File: src/rtl/fifo_arb_pkg.sv
// Shared types and helpers for the FIFO write-side arbiter and its
// rotate-priority picker.
package fifo_arb_pkg;

    typedef enum logic [0:0] {
        IDLE  = 1'b0,
        BURST = 1'b1
    } arb_state_e;

    localparam int DEFAULT_MAX_BURST = 8;

    // Index width for n items, never narrower than one bit.
    function automatic int grant_w(input int n);
        return (n <= 2) ? 1 : $clog2(n);
    endfunction

endpackage

File: src/rtl/rr_arbiter.sv
// Combinational round-robin pick: first set request scanning upward from
// last_grant+1 with wrap, so last_grant itself has the lowest priority.
module rr_arbiter
    import fifo_arb_pkg::*;
#(
    parameter int NUM_REQ = 4,
    parameter int GRANT_W = grant_w(NUM_REQ)
) (
    input  logic [NUM_REQ-1:0] req,
    input  logic [GRANT_W-1:0] last_grant,
    output logic [GRANT_W-1:0] winner,
    output logic               any_valid
);

    localparam int SUM_W = GRANT_W + 1;

    logic [GRANT_W-1:0] cand_idx [NUM_REQ];
    logic [NUM_REQ-1:0] cand_hit;

    // Candidate gi is the requester gi+1 positions after last_grant.
    genvar gi;
    generate
        for (gi = 0; gi < NUM_REQ; gi++) begin : g_cand
            logic [SUM_W-1:0] sum;
            assign sum          = {1'b0, last_grant} + SUM_W'(gi + 1);
            assign cand_idx[gi] = (sum >= SUM_W'(NUM_REQ)) ? GRANT_W'(sum - SUM_W'(NUM_REQ))
                                                           : GRANT_W'(sum);
            assign cand_hit[gi] = req[cand_idx[gi]];
        end
    endgenerate

    always_comb begin
        winner    = '0;
        any_valid = |cand_hit;
        for (int i = NUM_REQ - 1; i >= 0; i--) begin
            if (cand_hit[i]) begin
                winner = cand_idx[i];
            end
        end
    end

endmodule

File: src/rtl/fifo_wr_arbiter.sv
// Shares the FIFO write port between NUM_REQ producers with round-robin,
// burst-locked grants; writes are gated on fifo_full with zero added latency.
module fifo_wr_arbiter
    import fifo_arb_pkg::*;
#(
    parameter int NUM_REQ    = 4,
    parameter int DATA_WIDTH = 32,
    parameter int MAX_BURST  = DEFAULT_MAX_BURST,
    parameter int CNT_WIDTH  = 16,
    localparam int GRANT_W   = grant_w(NUM_REQ)
) (
    input  logic                          clkA,
    input  logic                          rst_n,
    input  logic [NUM_REQ-1:0]            req_valid,
    input  logic [NUM_REQ*DATA_WIDTH-1:0] req_data,
    input  logic [NUM_REQ-1:0]            req_last,
    output logic [NUM_REQ-1:0]            req_ready,
    input  logic                          fifo_full,
    output logic                          fifo_wr_en,
    output logic [DATA_WIDTH-1:0]         fifo_data_in,
    output logic [GRANT_W-1:0]            grant_id,
    output logic                          busy,
    output logic [CNT_WIDTH-1:0]          wr_count
);

    localparam int BEAT_W = grant_w(MAX_BURST);

    arb_state_e           state_reg, state_next;
    logic [GRANT_W-1:0]   grant_reg, grant_next;
    logic [GRANT_W-1:0]   last_grant_reg, last_grant_next;
    logic [BEAT_W-1:0]    beat_cnt_reg, beat_cnt_next;
    logic [CNT_WIDTH-1:0] wr_count_reg, wr_count_next;

    logic [GRANT_W-1:0]    winner;
    logic                  any_valid;
    logic                  in_burst;
    logic                  xfer;
    logic                  burst_done;
    logic [DATA_WIDTH-1:0] req_word [NUM_REQ];

    rr_arbiter #(
        .NUM_REQ (NUM_REQ),
        .GRANT_W (GRANT_W)
    ) u_rr_arbiter (
        .req        (req_valid),
        .last_grant (last_grant_reg),
        .winner     (winner),
        .any_valid  (any_valid)
    );

    assign in_burst   = (state_reg == BURST);
    assign xfer       = in_burst & req_valid[grant_reg] & ~fifo_full;
    assign burst_done = xfer & (req_last[grant_reg] | (beat_cnt_reg == BEAT_W'(MAX_BURST - 1)));

    genvar gi;
    generate
        for (gi = 0; gi < NUM_REQ; gi++) begin : g_port
            assign req_word[gi]  = req_data[gi*DATA_WIDTH +: DATA_WIDTH];
            assign req_ready[gi] = in_burst & ~fifo_full & (grant_reg == GRANT_W'(gi));
        end
    endgenerate

    // Data path is a pure mux so the word reaches the FIFO in the accept cycle.
    assign fifo_wr_en   = xfer;
    assign fifo_data_in = in_burst ? req_word[grant_reg] : '0;
    assign grant_id     = grant_reg;
    assign busy         = in_burst;
    assign wr_count     = wr_count_reg;

    always_ff @(posedge clkA or posedge rst_n) begin
        if (rst_n) begin
            state_reg      <= IDLE;
            grant_reg      <= '0;
            last_grant_reg <= GRANT_W'(NUM_REQ - 1);
            beat_cnt_reg   <= '0;
            wr_count_reg   <= '0;
        end else begin
            state_reg      <= state_next;
            grant_reg      <= grant_next;
            last_grant_reg <= last_grant_next;
            beat_cnt_reg   <= beat_cnt_next;
            wr_count_reg   <= wr_count_next;
        end
    end

    always_comb begin
        state_next      = state_reg;
        grant_next      = grant_reg;
        last_grant_next = last_grant_reg;
        beat_cnt_next   = beat_cnt_reg;
        wr_count_next   = wr_count_reg;
        case (state_reg)
            IDLE: begin
                if (any_valid) begin
                    state_next    = BURST;
                    grant_next    = winner;
                    beat_cnt_next = '0;
                end
            end
            BURST: begin
                // Grant is held while the owner is stalled or not valid.
                if (xfer) begin
                    beat_cnt_next = beat_cnt_reg + 1'b1;
                    wr_count_next = wr_count_reg + 1'b1;
                    if (burst_done) begin
                        state_next      = IDLE;
                        last_grant_next = grant_reg;
                    end
                end
            end
            default: state_next = IDLE;
        endcase
    end

endmodule

File: config.mk
export PLATFORM = ihp-sg13g2
export DESIGN_NAME = fifo_wr_arbiter
export DESIGN_NICKNAME = d
export VERILOG_FILES = /design/src/rtl/fifo_arb_pkg.sv /design/src/rtl/rr_arbiter.sv /design/src/rtl/fifo_wr_arbiter.sv
export SDC_FILE = /design/constraint.sdc
export NUM_CORES = 1
export LEC_CHECK = 0
export ABC_AREA = 1
export BUFFER_PORTS_ARGS = -buffer_cell sg13g2_buf_4
export CORE_ASPECT_RATIO = 1.2
export CORE_MARGIN = 30
export CORE_UTILIZATION = 41
export DETAILED_ROUTE_END_ITERATION = 12
export PLACE_DENSITY = 0.82
export SYNTH_ARGS = -nofsm -noshare
export SYNTH_HDL_FRONTEND = slang
export SYNTH_SLANG_ARGS = --single-unit
File: constraint.sdc
create_clock -name clkA -period 1.55 [get_ports clkA]
set_input_delay 0.0775 -clock clkA [delete_from_list [all_inputs] [get_ports clkA]]
set_output_delay 0.0775 -clock clkA [all_outputs]
set_load 0.1 [all_outputs]
==> out/metrics.yaml, run 1 <==
fin_crit_ns: 1.42
coreArea_um2: 8300
hold_viol: 0
fin_setup_tns_ns: 0
crit_path_frequent_cell: "buf_1"
firstDrtPassIters: 4
seqPwrFrac_pct: 18.0
initial_core_util_pct: 42.8
fin_crit_sh_pct: 91.8
status: "finished clean"
max-clock-path-buffers: 2
clockPowerShare_pct: 4.3
ys_ff_latch: 24
fill_cells: 376
post-place-cells: 495
regArea_um2: 1180
ys.flop_type: "dfrbpq_1"
cts_tree: "built"
drv_fanout: 0
drtIter0Drc: 186
cp-start-kind: "register"
cp_max_fo: 8
maxSlewHeadroom_pct: 89.6
drtAntennaViolNets: 0
routedWlPerCell_um: 35.5
grt.total_usage_pct: 10.0
max_freq_mhz: 702
swShare_pct: 59.3
grt_pass1_vias: 2858
numCtsBuffers: 5
antenna_cells: 0
finalClockSkew_ns: 0.00390
routed_wl_mm: 17.9
dieHeight_um: 162
postSynthCellCount: 285
timing.final.max_slew_violations: 0
p_leak_nw: 164
postCtsSetupRepairBufs: 0
synth_warnings: 1
io_buffers: 194
netlist_area_um2: 3550
post-synth-top-count-cell: "a22oi_1"
cts_root_buffer: "buf_4"
fin_nets: 641
via_per_inst: 5.84
grt_max_degree: 9
synth_common_cells: "a22oi_1, nand2_1, a21oi_1"
critPathCaptureType: "output port"
num_io_pins: 195
yosysTopAreaCell: "dfrbpq_1"
die-area_um2: 23500
die_x_um: 145
ys_seq_area_share_pct: 33.1
clk_latency_ns: 0.19
power.switching_mw: 3.82
cp_num_buf_inv: 4
final_core_utilization_pct: 81.2
area.growth.synth_to_final_pct: 89.7
rows: 26
rsz0062_at_grt: "no"
crit_arrival_ns: 1.35
critical_path_class: "register to output port"
gpl.final_weighted_congestion: 0.677
synth_area_leaders: "dfrbpq_1, a22oi_1, a21oi_1"
path_clk_slew_ns: 0.05
r2r_slack_ns: 0.28
max-vdd-ir-drop_mv: 18.0
crit_chain: "buf_1 -> nor2_2 -> buf_1 -> buf_2 -> a22oi_1 -> a21oi_1 -> buf_4"
grt_pass1_wl_mm: 25.0
required_ns: 1.47
multiInputGateArea_um2: 2230
antenna_found_initial: 0
cts.sinks: 24
final_cells: 503
vias: 2937
drc: 0
yosys.area.top_type_share_pct: 33.1
ys_types: 22
cpPeakStageDelay_ns: 0.20
p_int_mw: 2.62
crit_slowest_cell: "dfrbpq_2"
grt-ovfl-total: 0
drv_cap: 0
worst-slew-pin-transition_ns: 0.261
cts-hold-fix-buffers: 0
critPathTopFamily: "buffers and inverters"
drive_above_1_share_pct: 48.9
cellPowerDensity_nw_per_um2: 955
hold_class: "input port to async pin"
avgSynthCellArea_um2: 12.5
postCtsResizedCells: 0
syn_nets: 424
largest_reg_flops: 16
well_tap_count: 0
cts_max_level: 2
setup_viol: 0
power_frac_comb_pct: 77.7
place.detailed.hpwl_mm: 16.3
[cell usage in the layout, fill, tap and decap left out, types with 2 or more instances in the layout]
master      n
nor2_2      3
a21oi_2    30
o21ai_1     8
buf_2       8
dfrbpq_1   21
xnor2_1     7
nand4_1     2
and2_1      3
dfrbpq_2    3
nor2_1     18
buf_1      29
a22oi_1    67
nor2b_1     6
nand2b_1    5
inv_1      24
buf_4     199
nand2_1    40
nor3_1      2
nand3_1    11
xor2_1      4
a21oi_1     9
[power groups by stage]
stage               Combinational (mW)  Clock [mW]  Sequential, mW
finish                            5.00       0.279            1.16
global route                      5.23       0.308            1.18
CTS                               5.00       0.282            1.16
detailed placement                4.98           0            1.17
global placement                  4.93           0            1.16
floorplan                         3.21           0            1.46
[per-stage QoR]
step                hold WS (ns)  power, mW  cell area (um^2)  setup slack (ns)
floorplan                  0.267       4.67              3720            0.0448
global placement           0.277       6.09              6640             0.324
detailed placement         0.287       6.15              6640             0.273
CTS                        0.154       6.44              6740            0.0460
global route               0.148       6.71              6740            0.0249
finish                     0.160       6.44              6740             0.126
[logic make-up (layout without fill, tap and decap cells)]
family	after synthesis	after routing	synth area share, %
simple gates	91	91	20.7
compound gates	115	115	32.8
buf+inv	44	262	8.84
xor+xnor	11	11	4.50
flops	24	24	33.1
[worst paths after layout]
path | startpoint | end | depth (start not counted)
min | rst_n | wr_count[13]$_DFFE_PP0P_ | 2
max in group asynchronous | rst_n | wr_count[2]$_DFFE_PP0P_ | 3
max | grant_id[0]$_DFFE_PP0P_ | fifo_data_in[0] | 7
min reg2reg | wr_count[15]$_DFFE_PP0P_ | wr_count[15]$_DFFE_PP0P_ | 1
max reg2reg | grant_id[1]$_DFFE_PP0P_ | wr_count[6]$_DFFE_PP0P_ | 10
min in group clkA | wr_count[15]$_DFFE_PP0P_ | wr_count[15]$_DFFE_PP0P_ | 1
[cell type report]
cell class | instances | share of cell area [%]
multi-input combinational | 217 | 33.0
inverter | 25 | 2.05
clock buffer | 8 | 1.40
timing repair buffer | 229 | 46.0
sequential | 24 | 17.5
[per-layer routing]
metal / wire length [um] / track usage (%) / share of wire, % / vias up
Metal1: - / - / - / 1479
Metal2: 8370 / 23.1 / 47 / 1360
Metal3: 8980 / 17.7 / 50 / 92
Metal4: 496 / 0 / 2.8 / 6
Metal5: 16 / 0 / 0.090 / -
Note: power is estimated with default switching activity, not from simulation.
==> run 2, diff against run 1 <==
Settings changed: ABC_AREA 1 to unset, BUFFER_PORTS_ARGS -buffer_cell sg13g2_buf_4 to -buffer_cell sg13g2_buf_2, CORE_UTILIZATION 41 to 42, PLACE_DENSITY 0.82 to 0.81.
==> out/metrics.yaml, run 2 <==
regArea_um2: 1180  # -0.31%
yosysTopAreaCell: "mux4_1"
critPathCaptureType: "output port"
required_ns: 1.47  # about the same
r2r_start: "grant_id[1]$_DFFE_PP0P_"
timing.rr.end: "wr_count[8]$_DFFE_PP0P_"
ys_ff_latch: 24  # unchanged
rows: 27  # +3.8%
cp_max_fo: 7  # -1
fin_crit_sh_pct: 95.1  # +3.3 points
hold_class: "input port to register"
synth_warnings: 1  # unchanged
power.switching_mw: 3.36  # -12%
drtAntennaViolNets: 0  # unchanged
grt-ovfl-total: 0  # unchanged
die-area_um2: 24400  # +3.7%
maxSlewHeadroom_pct: 89.6  # about the same
synth_area_leaders: "mux4_1, dfrbpq_1, and2_1"
synth_common_cells: "and2_1, mux4_1, dfrbpq_1"
postSynthCellCount: 196  # -31%
ys.flop_type: "dfrbpq_1"
layout_common_cells: "buf_2, and2_1, mux4_1, dfrbpq_1, buf_1"
place.detailed.hpwl_mm: 14.4  # -11%
setup_viol: 0  # unchanged
routedWlPerCell_um: 41.5  # +17%
drtIter0Drc: 157  # -16%
crit_arrival_ns: 1.40  # +0.05 ns
layout_commonest_cell: "buf_2"
crit_slowest_cell: "dfrbpq_2"
crit_chain: "buf_1 -> buf_2 -> buf_1 -> mux4_1 -> and2_1 -> buf_2"
critical_path_class: "register to output port"
cellPowerDensity_nw_per_um2: 1060  # +11%
path_clk_slew_ns: 0.05  # about the same
routed_wl_mm: 17.0  # -4.7%
largest_reg_flops: 16  # unchanged
worst-slew-pin-transition_ns: 0.261  # +0.000467 ns
via_per_inst: 5.95  # +2.0%
drv_cap: 0  # unchanged
cp-start-kind: "register"
antenna_found_initial: 0  # unchanged
antenna_cells: 0  # unchanged
firstDrtPassIters: 6  # +2
cts_tree: "built"
well_tap_count: 0  # unchanged
status: "finished clean"
syn_nets: 335  # -21%
grt.total_usage_pct: 8.64  # -1.4 points
initial_core_util_pct: 43.6  # +0.77 points
power_frac_comb_pct: 78.2  # +0.5 points
dieHeight_um: 165  # +1.9%
max-clock-path-buffers: 2  # unchanged
r2r_slack_ns: 0.18  # -0.10 ns
grt_pass1_wl_mm: 21.6  # -14%
clockPowerShare_pct: 4.3  # about the same
drc: 0  # unchanged
num_io_pins: 195  # unchanged
area.growth.synth_to_final_pct: 59.7
ys_seq_area_share_pct: 30.4  # -2.7 points
clk_latency_ns: 0.19  # about the same
max-vdd-ir-drop_mv: 19.4  # +7.9%
netlist_area_um2: 3860  # +8.7%
coreArea_um2: 8870  # +6.8%
yosys.area.top_type_share_pct: 32.5  # -0.57 points
finalClockSkew_ns: 0.00291  # -0.000993 ns
reg2regPathDepth: 7  # -3
drv_fanout: 0  # unchanged
p_leak_nw: 232  # +42%
timing.final.max_slew_violations: 0  # unchanged
io_buffers: 194  # unchanged
crit_end: "fifo_data_in[18]"
critPathLaunch: "grant_id[1]$_DFFE_PP0P_"
ys_types: 27  # +23%
cts.sinks: 24  # unchanged
seqPwrFrac_pct: 17.5  # -0.5 points
cts_root_buffer: "buf_4"
final_core_utilization_pct: 69.6  # -12 points
grt_pass1_vias: 2547  # -11%
fin_crit_ns: 1.47  # +0.0507 ns
avgSynthCellArea_um2: 19.7  # +58%
grt_max_degree: 9  # unchanged
postCtsSetupRepairBufs: 0  # unchanged
multiInputGateArea_um2: 2490  # +12%
numCtsBuffers: 5  # unchanged
die_x_um: 148  # +1.8%
fin_nets: 548  # -15%
total_power_mw: 6.56  # +1.8%
swShare_pct: 51.3  # -8.0 points
fill_cells: 382  # +1.6%
post-synth-top-count-cell: "and2_1"
max_freq_mhz: 678  # -3.4%
p_int_mw: 3.19  # +22%
gpl.final_weighted_congestion: 0.686  # +1.3%
cts_max_level: 2  # unchanged
hold_viol: 0  # unchanged
vias: 2441  # -17%
cpPeakStageDelay_ns: 0.20  # about the same
drive_above_1_share_pct: 51.5  # +2.6 points
[run 2: cell types whose count changed after synthesis, sizes merged, moves of 4 or more]
cell,delta
inv,-15
mux2,+8
and2,+36
a22oi,-66
a21oi,-34
xnor2,+7
buf,-6
nand2,-31
nand4,+4
nor2,-15
mux4,+33
[run 2: how the worst min path moves through the flow]
stage | startpoint | to | slack, ns | cells past startpoint
floorplan | req_valid[2] | grant_id[0]$_DFFE_PP0P_ | 0.24 | 3
detailed placement | wr_count[15]$_DFFE_PP0P_ | wr_count[15]$_DFFE_PP0P_ | 0.27 | 1
global placement | wr_count[15]$_DFFE_PP0P_ | wr_count[15]$_DFFE_PP0P_ | 0.27 | 1
global route | req_valid[2] | grant_id[0]$_DFFE_PP0P_ | 0.18 | 4
finish | req_valid[2] | grant_id[0]$_DFFE_PP0P_ | 0.17 | 4
CTS | req_valid[2] | grant_id[0]$_DFFE_PP0P_ | 0.15 | 4
[run 2: cell families after synthesis]
| logic type | count (synthesis) | synth area share, % |
|---|---|---|
| flip-flops | 24 | 30.4 |
| XOR/XNOR | 16 | 6.01 |
| AND/OR/NAND/NOR | 78 | 18.2 |
| buffers and inverters | 23 | 5.26 |
| multiplexers | 41 | 36.3 |
| AO/OA/AOI/OAI | 14 | 3.80 |
[run 2: cell type report]
cell class                 count  share of cell area, %
timing repair buffer         219                   38.1
clock buffer                   8                   1.53
multi-input combinational    149                   40.4
sequential                    24                   19.1
inverter                      10                  0.882
[run 2: routing by layer]
metal / up-vias / wire [um] / track usage, %
Metal1: 1204 / - / -
Metal2: 1156 / 7750 / 18.1
Metal3: 79 / 8730 / 16.5
Metal4: 2 / 531 / 0.0570
Metal5: - / 18 / 0
[run 2: through the flow]
stage	cells	setup TNS [ns]	hold WS (ns)	cell area, um^2	worst slack [ns]
finish	410	0	0.168	6170	0.0756
CTS	410	0	0.155	6160	0.00768
global route	410	-0.0145	0.179	6170	-0.00726
global placement	402	0	0.272	6070	0.263
floorplan	196	0	0.238	3870	0.00655
detailed placement	402	0	0.273	6070	0.215
[run 2: what timing repair did]
action / 4_1_cts / 5_1_grt
endpoints found under the setup margin: 0 / 24
gates resized for setup: 0 / 6
hold buffers: 0 / 0
endpoints found under the hold margin: 0 / 0
[run 2: worst max-delay path, delay by kind of cell, from the launching register on]
kind | cells | cell delay (ns)
DFF | 1 | 0.20
and+or+nand+nor | 1 | 0.09
muxes | 1 | 0.17
buffers and inverters | 4 | 0.74
[run 2: power groups by stage]
stage | Sequential (mW) | Combinational [mW] | Clock [mW]
global route | 1.17 | 5.26 | 0.314
finish | 1.15 | 5.12 | 0.280
floorplan | 1.46 | 3.33 | 0
CTS | 1.15 | 5.09 | 0.292
detailed placement | 1.16 | 5.08 | 0
global placement | 1.15 | 5.02 | 0
==> run 3, diff against run 2 <==
Settings changed: CORE_ASPECT_RATIO 1.2 to unset, PLACE_DENSITY 0.81 to 0.9.
==> out/metrics.yaml, run 3 (synthesized netlist as in run 2, its figures left out) <==
status: "finished clean"
cellPowerDensity_nw_per_um2: 1090  # +2.3%
layout_commonest_cell: "buf_2"
worst-slew-pin-transition_ns: 0.283  # +0.0220 ns
postCtsSetupRepairBufs: 0  # unchanged
reg2regPathDepth: 6  # -1
r2r_slack_ns: 0.13  # -0.05 ns
crit_chain: "buf_2 -> buf_2 -> mux4_1 -> and2_1 -> buf_2"
dieHeight_um: 156  # -5.5%
fill_cells: 348  # -8.9%
metal2_length_mm: 7.90  # +1.9%
routed_wl_mm: 18.2  # +6.9%
initial_core_util_pct: 42.8  # -0.77 points
p_leak_nw: 245  # +5.7%
r2r_start: "grant_id[0]$_DFFE_PP0P_"
io_buffers: 194  # unchanged
grt_max_degree: 9  # unchanged
fin_setup_tns_ns: 0  # unchanged
required_ns: 1.47  # about the same
routedWlPerCell_um: 44.5  # +7.2%
clk_latency_ns: 0.20  # about the same
grt_pass1_wl_mm: 24.3  # +12%
timing.final.max_slew_violations: 0  # unchanged
setup_viol: 0  # unchanged
wl_metal4_um: 587  # +11%
drv_cap: 0  # unchanged
drc: 0  # unchanged
cts_tree: "built"
cp_max_fo: 7  # unchanged
vias: 2588  # +6.0%
via_per_inst: 6.33  # +6.3%
well_tap_count: 0  # unchanged
drtAntennaViolNets: 0  # unchanged
post-place-cells: 401  # -0.25%
holdPathStages: 4  # unchanged
critPathCaptureType: "output port"
fin_crit_ns: 1.50  # +0.0297 ns
hold_viol: 0  # unchanged
antenna_cells: 0  # unchanged
num_io_pins: 195  # unchanged
cp-start-kind: "register"
maxSlewHeadroom_pct: 88.7  # -0.88 points
rsz0062_at_grt: "no"
timing.rr.end: "wr_count[13]$_DFFE_PP0P_"
largest_reg_flops: 16  # unchanged
rows: 25  # -7.4%
cts-hold-fix-buffers: 0  # unchanged
crit_arrival_ns: 1.43  # +0.03 ns
cpPeakStageDelay_ns: 0.28  # +0.08 ns
fin_nets: 547  # -0.18%
grt_pass1_vias: 2596  # +1.9%
drtIter0Drc: 238  # +52%
drv_fanout: 0  # unchanged
finalClockSkew_ns: 0.00377  # +0.000860 ns
crit_slowest_cell: "dfrbpq_1"
path_clk_slew_ns: 0.04  # about the same
antenna_found_initial: 0  # unchanged
cts.sinks: 24  # unchanged
critical_path_class: "register to output port"
layout_common_cells: "buf_2, and2_1, mux4_1, dfrbpq_1, buf_1"
metal3_length_mm: 9.71  # +11%
die-area_um2: 24300  # -0.19%
place.detailed.hpwl_mm: 16.5  # +14%
max-vdd-ir-drop_mv: 7.49  # -61%
area.growth.synth_to_final_pct: 64.6
fin_crit_sh_pct: 97.0  # +1.9 points
hold_end: "grant_id[0]$_DFFE_PP0P_"
hold_class: "input port to register"
coreArea_um2: 9030  # +1.8%
crit_path_frequent_cell: "buf_2"
grt-ovfl-total: 0  # unchanged
final_cells: 409  # -0.24%
cts_root_buffer: "buf_4"
firstDrtPassIters: 4  # -2
drive_above_1_share_pct: 51.8  # +0.37 points
grt.total_usage_pct: 9.84  # +1.2 points
numCtsBuffers: 5  # unchanged
cts_max_level: 2  # unchanged
min_from: "req_valid[2]"
max-clock-path-buffers: 2  # unchanged
die_x_um: 156  # +5.7%
max_freq_mhz: 665  # -2.0%
gpl.final_weighted_congestion: 0.735  # +7.1%
-- run 3: changes by cell type in the layout (fill, tap and decap cells not counted), sizes merged --
cell,before,now
buf,227,226
-- run 3: metal layers --
layer | up-vias | share of wire (%) | global-route usage, %
Metal5 | - | 0 | 0
Metal4 | 0 | 3.2 | 0.188
Metal3 | 141 | 53 | 18.2
Metal2 | 1247 | 43 | 21.3
Metal1 | 1200 | - | -
-- run 3: area by class of cell --
type	instances	area, um^2	share of cell area [%]
Timing Repair Buffer	218	2540	39.9
Multi-Input combinational cell	149	2490	39.2
Sequential cell	24	1180	18.5
Clock buffer	8	94.3	1.48
Inverter	10	54.4	0.856
-- run 3: power by group --
part	total [mW]	internal, mW	switching, mW
Clock	0.278	0.141	0.137
Sequential	1.17	1.05	0.115
Combinational	5.47	2.25	3.21
-- run 3: worst max path at each step --
stage	start	endpoint	slack, ns	cells after the start
after CTS	grant_id[0]$_DFFE_PP0P_	fifo_data_in[30]	0.02	5
after detailed placement	grant_id[0]$_DFFE_PP0P_	fifo_data_in[19]	0.12	5
after global placement	grant_id[0]$_DFFE_PP0P_	fifo_data_in[1]	0.19	5
final	grant_id[0]$_DFFE_PP0P_	fifo_data_in[19]	0.05	5
after global routing	grant_id[0]$_DFFE_PP0P_	fifo_data_in[19]	0.01	5
after floorplan	grant_id[0]$_DFFE_PP0P_	wr_count[1]$_DFFE_PP0P_	0.007	6
-- run 3: repair_timing --
| action | 4_1_cts | 5_1_grt |
|---|---|---|
| cloned | 0 | 0 |
| setup endpoints to repair | 20 | 6 |
| gates resized for setup | 5 | 3 |
-- run 3: critical path: cells and delay by family (launching register included) --
kind / cells / cell delay (ns)
buf+inv: 3 / 0.59
flops: 1 / 0.28
mux: 1 / 0.27
simple gates: 1 / 0.09
-- run 3: through the flow --
step	setup WS [ns]	cell area (um^2)	util, %	power (mW)	hold WS (ns)
2_1_floorplan	0.00655	3870	-	4.80	0.238
3_5_place_dp	0.121	6240	69.2	6.59	0.275
4_1_cts	0.0196	6350	70.4	6.89	0.163
5_1_grt	0.0112	6360	70.5	7.06	0.181
3_3_place_gp	0.189	6240	69.2	6.46	0.270
6_report	0.0459	6360	70.5	6.91	0.168
